===== src/rtl/riscv_v_logic_wb_stage.sv =====
// ----------------------------------------------------------------------------
// riscv_v_logic_wb_stage
//
// Writeback stage that sits directly after the vector logic ALU. Each accepted
// ALU result is merged byte-by-byte with the prior destination contents
// (bytes without byte_valid keep the old value). The merged result is then
// buffered in a small FIFO and presented to the vector register file over a
// valid/ready handshake. Results with no valid bytes are accepted and counted,
// but they are never stored.
//
// Ports
//   clk, rst_n         clock; synchronous active-low reset
//   flush              discard every buffered entry (and any same-cycle push)
//   in_valid/in_ready  upstream handshake; in_ready depends on occupancy only
//   in_result          {data[DATA_WIDTH-1:0], byte_valid[NUM_BYTES-1:0]}
//   in_vd              destination vector register index
//   in_old_vd          prior destination register contents
//   wb_valid/wb_ready  register-file handshake for the head entry
//   wb_vd, wb_data,
//   wb_byte_en         head entry fields (all zero while the FIFO is empty)
//   retire_count       number of completed writebacks (wraps)
//   drop_count         number of discarded all-zero-byte_valid results (wraps)
// ----------------------------------------------------------------------------
module riscv_v_logic_wb_stage #(
    parameter int unsigned DATA_WIDTH = 128,
    parameter int unsigned NUM_BYTES  = DATA_WIDTH / 8,
    parameter int unsigned VREG_IDX_W = 5,
    parameter int unsigned DEPTH      = 2,
    parameter int unsigned CNT_W      = 16
) (
    input  logic                             clk,
    input  logic                             rst_n,
    input  logic                             flush,
    input  logic                             in_valid,
    output logic                             in_ready,
    input  logic [DATA_WIDTH+NUM_BYTES-1:0]  in_result,
    input  logic [VREG_IDX_W-1:0]            in_vd,
    input  logic [DATA_WIDTH-1:0]            in_old_vd,
    output logic                             wb_valid,
    input  logic                             wb_ready,
    output logic [VREG_IDX_W-1:0]            wb_vd,
    output logic [DATA_WIDTH-1:0]            wb_data,
    output logic [NUM_BYTES-1:0]             wb_byte_en,
    output logic [CNT_W-1:0]                 retire_count,
    output logic [CNT_W-1:0]                 drop_count
);

    // DEPTH is a power of two, so pointers wrap naturally at PTR_W bits.
    localparam int unsigned PTR_W = (DEPTH > 1) ? $clog2(DEPTH) : 1;
    localparam int unsigned OCC_W = $clog2(DEPTH) + 1;

    // ------------------------------------------------------------------
    // State
    // ------------------------------------------------------------------
    logic [DATA_WIDTH-1:0] data_q [DEPTH];
    logic [VREG_IDX_W-1:0] vd_q   [DEPTH];
    logic [NUM_BYTES-1:0]  be_q   [DEPTH];

    logic [PTR_W-1:0] wr_ptr_q, wr_ptr_d;
    logic [PTR_W-1:0] rd_ptr_q, rd_ptr_d;
    logic [OCC_W-1:0] occ_q,    occ_d;
    logic [CNT_W-1:0] retire_q, retire_d;
    logic [CNT_W-1:0] drop_q,   drop_d;

    // ------------------------------------------------------------------
    // Input decode and byte merge
    // ------------------------------------------------------------------
    logic [DATA_WIDTH-1:0] in_data;
    logic [NUM_BYTES-1:0]  in_be;
    logic [DATA_WIDTH-1:0] merged;

    assign in_data = in_result[DATA_WIDTH+NUM_BYTES-1:NUM_BYTES];
    assign in_be   = in_result[NUM_BYTES-1:0];

    // Undisturbed policy: bytes not written by the ALU keep the old value.
    always_comb begin
        merged = in_old_vd;
        for (int unsigned i = 0; i < NUM_BYTES; i++) begin
            if (in_be[i]) begin
                merged[8*i +: 8] = in_data[8*i +: 8];
            end
        end
    end

    // ------------------------------------------------------------------
    // Handshake decode
    // ------------------------------------------------------------------
    logic full;
    logic empty;
    logic push_fire;
    logic push_store;
    logic push_drop;
    logic pop_fire;

    assign full  = (occ_q == OCC_W'(DEPTH));
    assign empty = (occ_q == '0);

    // in_ready comes from registered occupancy only, so a pop while full
    // frees the slot for the next cycle, not the current one.
    assign in_ready = ~full;

    assign push_fire  = in_valid & ~full;
    assign push_store = push_fire & (|in_be);
    assign push_drop  = push_fire & ~(|in_be);
    assign pop_fire   = ~empty & wb_ready;

    // ------------------------------------------------------------------
    // Next-state logic (flush overrides push/pop; reset handled below)
    // ------------------------------------------------------------------
    always_comb begin
        wr_ptr_d = wr_ptr_q;
        rd_ptr_d = rd_ptr_q;
        occ_d    = occ_q;
        retire_d = retire_q;
        drop_d   = drop_q;

        if (flush) begin
            // Same-cycle push and pop are both discarded and left uncounted.
            wr_ptr_d = '0;
            rd_ptr_d = '0;
            occ_d    = '0;
        end else begin
            if (push_store) begin
                wr_ptr_d = wr_ptr_q + PTR_W'(1);
            end
            if (pop_fire) begin
                rd_ptr_d = rd_ptr_q + PTR_W'(1);
                retire_d = retire_q + CNT_W'(1);
            end
            if (push_drop) begin
                drop_d = drop_q + CNT_W'(1);
            end
            case ({push_store, pop_fire})
                2'b10:   occ_d = occ_q + OCC_W'(1);
                2'b01:   occ_d = occ_q - OCC_W'(1);
                default: occ_d = occ_q;
            endcase
        end
    end

    always_ff @(posedge clk) begin
        if (!rst_n) begin
            wr_ptr_q <= '0;
            rd_ptr_q <= '0;
            occ_q    <= '0;
            retire_q <= '0;
            drop_q   <= '0;
        end else begin
            wr_ptr_q <= wr_ptr_d;
            rd_ptr_q <= rd_ptr_d;
            occ_q    <= occ_d;
            retire_q <= retire_d;
            drop_q   <= drop_d;
        end
    end

    // Entry storage needs no reset: nothing is visible unless occupancy
    // covers it, and the outputs are forced to zero while empty.
    always_ff @(posedge clk) begin
        if (rst_n && !flush && push_store) begin
            data_q[wr_ptr_q] <= merged;
            vd_q[wr_ptr_q]   <= in_vd;
            be_q[wr_ptr_q]   <= in_be;
        end
    end

    // ------------------------------------------------------------------
    // Outputs: head entry only, no path from in_* to wb_*
    // ------------------------------------------------------------------
    assign wb_valid     = ~empty;
    assign wb_data      = empty ? '0 : data_q[rd_ptr_q];
    assign wb_vd        = empty ? '0 : vd_q[rd_ptr_q];
    assign wb_byte_en   = empty ? '0 : be_q[rd_ptr_q];
    assign retire_count = retire_q;
    assign drop_count   = drop_q;

endmodule


===== config.mk =====
export PLATFORM = ihp-sg13g2
export DESIGN_NAME = riscv_v_logic_wb_stage
export DESIGN_NICKNAME = d
export VERILOG_FILES = /design/src/rtl/riscv_v_logic_wb_stage.sv
export SDC_FILE = /design/constraint.sdc
export NUM_CORES = 1
export LEC_CHECK = 0
export ABC_AREA = 1
export BUFFER_PORTS_ARGS = -buffer_cell sg13g2_buf_2
export CORE_MARGIN = 20
export CORE_UTILIZATION = 40
export CTS_CLUSTER_SIZE = 7
export DETAILED_ROUTE_END_ITERATION = 8
export HOLD_SLACK_MARGIN = 0.06
export SYNTH_ARGS = -nofsm -noshare
export SYNTH_HDL_FRONTEND = slang
export SYNTH_SLANG_ARGS = --single-unit

===== constraint.sdc =====
create_clock -name clk -period 3.3 [get_ports clk]
set_input_delay 0.495 -clock clk [delete_from_list [all_inputs] [get_ports clk]]
set_output_delay 0.495 -clock clk [all_outputs]
set_load 0.01 [all_outputs]

==> impl_metrics.json, run 1 <==
{
  "post_cts.repair.setup_buffers": 0,
  "max_freq_ghz": 0.408,
  "finClkSkew_ps": 8.21,
  "wire_per_inst_um": 27.8,
  "worst_ep_arrival_time_ps": 1960,
  "grt_pass1_vias": 15000,
  "drt-total-wl_um": 73300,
  "drive_above_1_share_pct": 20.6,
  "cts_tree": "done",
  "syn_area_um2": 30700,
  "num-fill-cells": 4224,
  "grt_max_degree": 9,
  "chipWidth_um": 317,
  "initial_core_util_pct": 40.8,
  "area.growth.synth_to_final_pct": 30.1,
  "dp.cells": 2577,
  "pre_cts_slack_ps": 899,
  "final_common_cell": "buf_2",
  "via_per_inst": 5.40,
  "clock_path_buffers": 3,
  "grt_use_total_pct": 9.26,
  "crit_type": "flip-flop to output pin",
  "synth.avg_cell_area_um2": 17.8,
  "synth_top_area_share_pct": 53.5,
  "path_clk_slew_ps": 30,
  "ys_top_cells_by_area": "dfrbpq_1 53%, mux2_1 15%, nor2_1 7.2%",
  "area.sequential_um2": 16400,
  "cap_viol_max_count": 0,
  "post-route-min-period_ps": 2450,
  "layout_common_cells": "468 x buf_2, 335 x dfrbpq_1, 335 x tiehi",
  "hpwl_um": 60700,
  "crit_fanout": 8,
  "rows": 72,
  "power_leakage_nw": 2460,
  "drc": 0,
  "cp-end-kind": "output pin",
  "critPathRequiredTime_ps": 2800,
  "hold_violations": 0,
  "die-area_um2": 101000,
  "final_cells": 2635,
  "grt_setup_unrepaired": "no",
  "layout.nets": 2918,
  "cts.sinks": 335,
  "htree_levels": 3,
  "hold_buffers": 0,
  "slew_headroom_pct": 84.4,
  "worst_pin_slew_ps": 392,
  "nWellTaps": 0,
  "setup_viol": 0,
  "firstDrtPassIters": 5,
  "insertedDiodeCount": 0,
  "vdd_drop_max_uv": 12200,
  "vias": 14200,
  "cts_root_buffer": "buf_8",
  "multi_input_area_um2": 11900,
  "final.period_utilization_pct": 74.3,
  "status": "finished, final reports clean",
  "synthFlopType": "dfrbpq_1",
  "drv_slew": 0,
  "clk_latency_ps": 330,
  "drtIter0Drc": 660,
  "powerDensity_nw_per_um2": 287,
  "cts_buffers": 57,
  "grt_overflow": 0,
  "seq_area_frac_synth_pct": 53.5,
  "gp_congestion": 0.595,
  "post_cts_resized": 0,
  "synth_cell_types": 28,
  "ys_seq_elements": 335,
  "port_buffers": 464,
  "worst_hold_path_type": "flip-flop to flip-flop",
  "fin_tns_setup_ps": 0,
  "critPathLaunchType": "flip-flop",
  "syn_inst": 1722,
  "die_h_um": 317,
  "antenna_found_initial": 0,
  "ys_warn_count": 1,
  "synth_top_cell_by_area": "dfrbpq_1",
  "io_pins": 465,
  "grt_pass1_wl_um": 109000,
  "drtAntennaViolNets": 0,
  "drv_fanout": 0,
  "layout_setup_ws_ps": 847,
  "coreArea_um2": 75200
}
[registers in the layout (all words and copies together) (netlist names), named ones only]
| signal | count |
|---|---|
| be_q | 32 |
| data_q | 256 |
| drop_count | 16 |
| occ_q | 2 |
| rd_ptr_q | 1 |
| retire_count | 16 |
| vd_q | 10 |
| wr_ptr_q | 1 |
[critical path: stages, from the launching register on]
cell	delay, ps
dfrbpq_1	200
inv_2	40
buf_1	230
buf_1	270
buf_1	230
buf_1	210
buf_1	200
a221oi_1	120
buf_2	120
[cell usage after synthesis, types with 2 or more instances]
cell type  number
buf_8           4
nand3_1         9
inv_1         203
buf_1          76
dfrbpq_1      335
a221oi_1      128
nor3_2          6
and3_1          2
mux2_1        256
nor2_1        306
nand4_1         5
nor3_1         32
buf_2          41
a21oi_1       155
nor2b_1         5
o21ai_1        66
buf_4          17
nand2_1        64
nor2b_2         2
nor2_2          2
[power breakdown]
group          internal [W]  switching [W]
combinational      0.000621       0.000649
sequential          0.00644       0.000211
clock               0.00230        0.00122
[per-layer routing]
layer | up-vias | share of wire (%) | routed length (um) | track usage [%]
Metal1 | 7618 | - | - | -
Metal2 | 6411 | 55 | 40000 | 23.0
Metal3 | 202 | 44 | 32000 | 14.8
Metal4 | 0 | 1.7 | 1270 | 0.0922
Metal5 | - | 0 | 0 | 0
[final timing paths]
check / cells past startpoint / end / slack (ps) / start
worst min-delay path: 1 / rd_ptr_q / 290 / rd_ptr_q
worst min register to register: 1 / rd_ptr_q / 290 / rd_ptr_q
worst max register to register: 12 / data_q[1][45] / 1490 / occ_q[1]
worst max-delay path: 8 / wb_data[88] / 850 / occ_q[1]
[final cells by class]
type	count	share of cell area, %
Clock buffer	57	5.98
Tie cell	335	6.09
Inverter	204	2.78
Clock inverter	1	0.0136
Timing Repair Buffer	659	14.2
Multi-Input combinational cell	1044	29.8
Sequential cell	335	41.1
[stage by stage]
step | instance area [um^2] | util (%) | hold WS [ps] | total power, W
after floorplan | 33100 | - | 263 | 0.00746
after global placement | 37500 | 49.9 | 277 | 0.00791
after detailed placement | 37500 | 49.9 | 282 | 0.00796
after CTS | 39900 | 53.1 | 288 | 0.0115
after global routing | 39900 | 53.1 | 300 | 0.0118
final | 39900 | 53.1 | 287 | 0.0114
[cells by family (layout without fill, tap and decap cells)]
kind of cell / after synthesis / in the layout / synth area share (%)
AOI/OAI and AO/OA: 349 / 349 / 12.6
xor gates and xnor gates: 1 / 1 / 0.0473
buffers and inverters: 342 / 921 / 7.74
DFF: 335 / 335 / 53.5
muxes: 256 / 256 / 15.1
other: 1 / 335 / 0.0236
and+or+nand+nor: 438 / 438 / 11.0
Power figures use the tool's default switching activity.
==> run 2, diff against run 1 <==
- ABC_AREA: 1 -> 0
- clock period: 3.3 -> 2.45 ns (I/O delays scaled with it)
==> run 2 against run 1 <==
Clock skew down 2.4 ps. Cell count is 9.9% lower. Global-route usage is 0.58 points lower. Power is 41% higher. Critical path depth up 1. Synthesized cell count shrank 14%. Synthesized area rose by 1.8%. Routed wire length is 4.4% lower. Critical path type is now primary input to flip-flop. Highest routed layer unchanged.
==> impl_metrics.json, run 2 <==
{
  "status": "finished, final reports clean",
  "slowest_delay_ps": 290,
  "ys_warn_count": 1,
  "min-delay-start": "in_vd[4]",
  "grt_setup_unrepaired": "no",
  "worst_ep_arrival_time_ps": 2050,
  "drv_fanout": 0,
  "grt_pass1_wl_um": 102000,
  "layout_common_cells": "480 x buf_2, 428 x mux2_1, 335 x dfrbpq_1, 335 x tiehi, 156 x nand2_1",
  "critPathLaunchType": "primary input",
  "clk_latency_ps": 280,
  "grt_use_total_pct": 8.68,
  "final_cells": 2374,
  "synth_cell_types": 31,
  "synth_common_cells": "428 x mux2_1, 335 x dfrbpq_1, 156 x nand2_1",
  "grt_max_degree": 9,
  "via_per_inst": 5.30,
  "chipWidth_um": 320,
  "layout.nets": 2657,
  "layout_setup_ws_ps": 557,
  "synthSimpleGateAreaFrac_pct": 10.9,
  "hold_buffers": 0,
  "synth_xor_xnor_area_share_pct": 1.35,
  "max_freq_ghz": 0.528,
  "gp_congestion": 0.586,
  "worst_hold_path_type": "primary input to flip-flop",
  "die-area_um2": 102000,
  "synthFlopType": "dfrbpq_1",
  "seq_area_frac_synth_pct": 52.5,
  "cts_tree": "done",
  "synth.mux.area_fraction_pct": 24.8,
  "synth.avg_cell_area_um2": 21.1,
  "die_h_um": 320,
  "synth_top_area_share_pct": 52.5,
  "wire_per_inst_um": 29.5,
  "io_pins": 465,
  "synth_top_cell_by_area": "dfrbpq_1",
  "vias": 12600,
  "num-fill-cells": 4284,
  "drtAntennaViolNets": 0,
  "cp-end-kind": "flip-flop",
  "hold_violations": 0,
  "regMostFlops": "data_q",
  "critPathRequiredTime_ps": 2610,
  "worst_pin_slew_ps": 391,
  "crit_fanout": 8,
  "htree_levels": 3,
  "drive_above_1_share_pct": 23.2,
  "reg2reg_depth": 8,
  "drt-total-wl_um": 70100,
  "coreArea_um2": 77100,
  "ys_top_cells_by_area": "dfrbpq_1 53%, mux2_1 25%, a21oi_1 4.5%",
  "path_clk_slew_ps": 20,
  "grt_overflow": 0,
  "powerDensity_nw_per_um2": 402,
  "crit_type": "primary input to flip-flop",
  "post_cts.repair.setup_buffers": 0,
  "ys_seq_elements": 335,
  "antenna_found_initial": 0,
  "cts.sinks": 335,
  "reg2reg_to": "data_q[1][15]",
  "cpLargestDelayFamily": "simple AND/OR/NAND/NOR gates",
  "power_leakage_nw": 2580,
  "cap_viol_max_count": 0,
  "firstDrtPassIters": 4,
  "reg2reg_setup_slack_ps": 680,
  "final_common_cell": "buf_2",
  "post-route-min-period_ps": 1890,
  "drc": 0,
  "critical_path_buf_inv_count": 4,
  "final.period_utilization_pct": 77.3,
  "grt_pass1_vias": 13700,
  "whs_endpoint": "vd_q[1][4]",
  "total_power_w": 0.0161,
  "dp.cells": 2316,
  "cts_buffers": 57,
  "insertedDiodeCount": 0,
  "drtIter0Drc": 422,
  "multi_input_area_um2": 13100,
  "area.growth.synth_to_final_pct": 28.0,
  "synth-compound-area-share_pct": 4.64,
  "clock_path_buffers": 3,
  "post_cts_resized": 0,
  "drv_slew": 0,
  "min_path_cells": 2,
  "hold-worst-slack_ps": 292,
  "synth_comb_area_leader": "multiplexers",
  "area.sequential_um2": 16400,
  "synth_most_common_cell": "mux2_1",
  "timing.rr.start": "occ_q[1]",
  "setup_viol": 0,
  "initial_core_util_pct": 40.5,
  "fin_tns_setup_ps": 0,
  "largest_reg_flops": 256,
  "hpwl_um": 57200,
  "slew_headroom_pct": 84.4,
  "syn_area_um2": 31300,
  "critPathSlowestCell": "and4_1",
  "finClkSkew_ps": 5.78,
  "worstPathCellList": "buf_2 -> nor4_2 -> and4_1 -> nand3b_1 -> buf_1 -> or3_2 -> buf_2 -> buf_1 -> mux2_1",
  "pre_cts_slack_ps": 176,
  "cts_root_buffer": "buf_16",
  "reg.largest.list": "data_q x256, be_q x32",
  "nWellTaps": 0,
  "syn_inst": 1482,
  "port_buffers": 464,
  "rows": 73,
  "vdd_drop_max_uv": 7690
}
run 2: cell count changes after synthesis, sizes merged, moves of 35 or more:
cell	delta
mux2	+172
a221oi	-128
o21ai	-61
nand2	+91
nor2	-277
inv	-196
nor3	-35
nand2b	+148
run 2: per-layer routing:
metal	wire (um)	part of all wire (%)	track usage [%]
Metal2	38000	54	21.1
Metal3	31600	45	14.3
Metal4	493	0.70	0
Metal5	0	0	0
run 2: how the worst max path moves through the flow:
stage | start | endpoint | slack (ps) | cells past startpoint
floorplan | in_result[9] | data_q[0][100] | 910 | 10
global placement | in_result[11] | data_q[0][26] | 230 | 9
detailed placement | in_result[11] | data_q[0][37] | 180 | 9
CTS | in_result[11] | data_q[0][37] | 510 | 9
global route | flip-flop | wb_data[80] | 380 | 7
finish | in_result[11] | data_q[0][37] | 560 | 9
run 2: through the flow:
step	util [%]	cell area [um^2]
CTS	51.9	40000
detailed placement	48.5	37400
floorplan	-	33700
finish	51.9	40000
global placement	48.5	37400
global route	51.9	40000
run 2: kinds of logic after synthesis:
| family | after synthesis |
|---|---|
| other | 1 |
| xor gates and xnor gates | 29 |
| muxes | 428 |
| buffers and inverters | 133 |
| AOI/OAI and AO/OA | 160 |
| and+or+nand+nor | 396 |
| DFF | 335 |
run 2: area by class of cell:
type / instances / area share [%]
repair buffers: 625 / 13.7
flip-flops and latches: 335 / 41.0
tie cells: 335 / 6.08
clock buffers: 57 / 6.46
clock inverters: 1 / 0.0136
multi-input cells: 1013 / 32.6
inverters: 8 / 0.122
run 2: where the power goes:
part | switching [W] | internal (W)
clock network | 0.00168 | 0.00338
registers | 0.000387 | 0.00892
logic | 0.000702 | 0.00102
total | 0.00277 | 0.0133
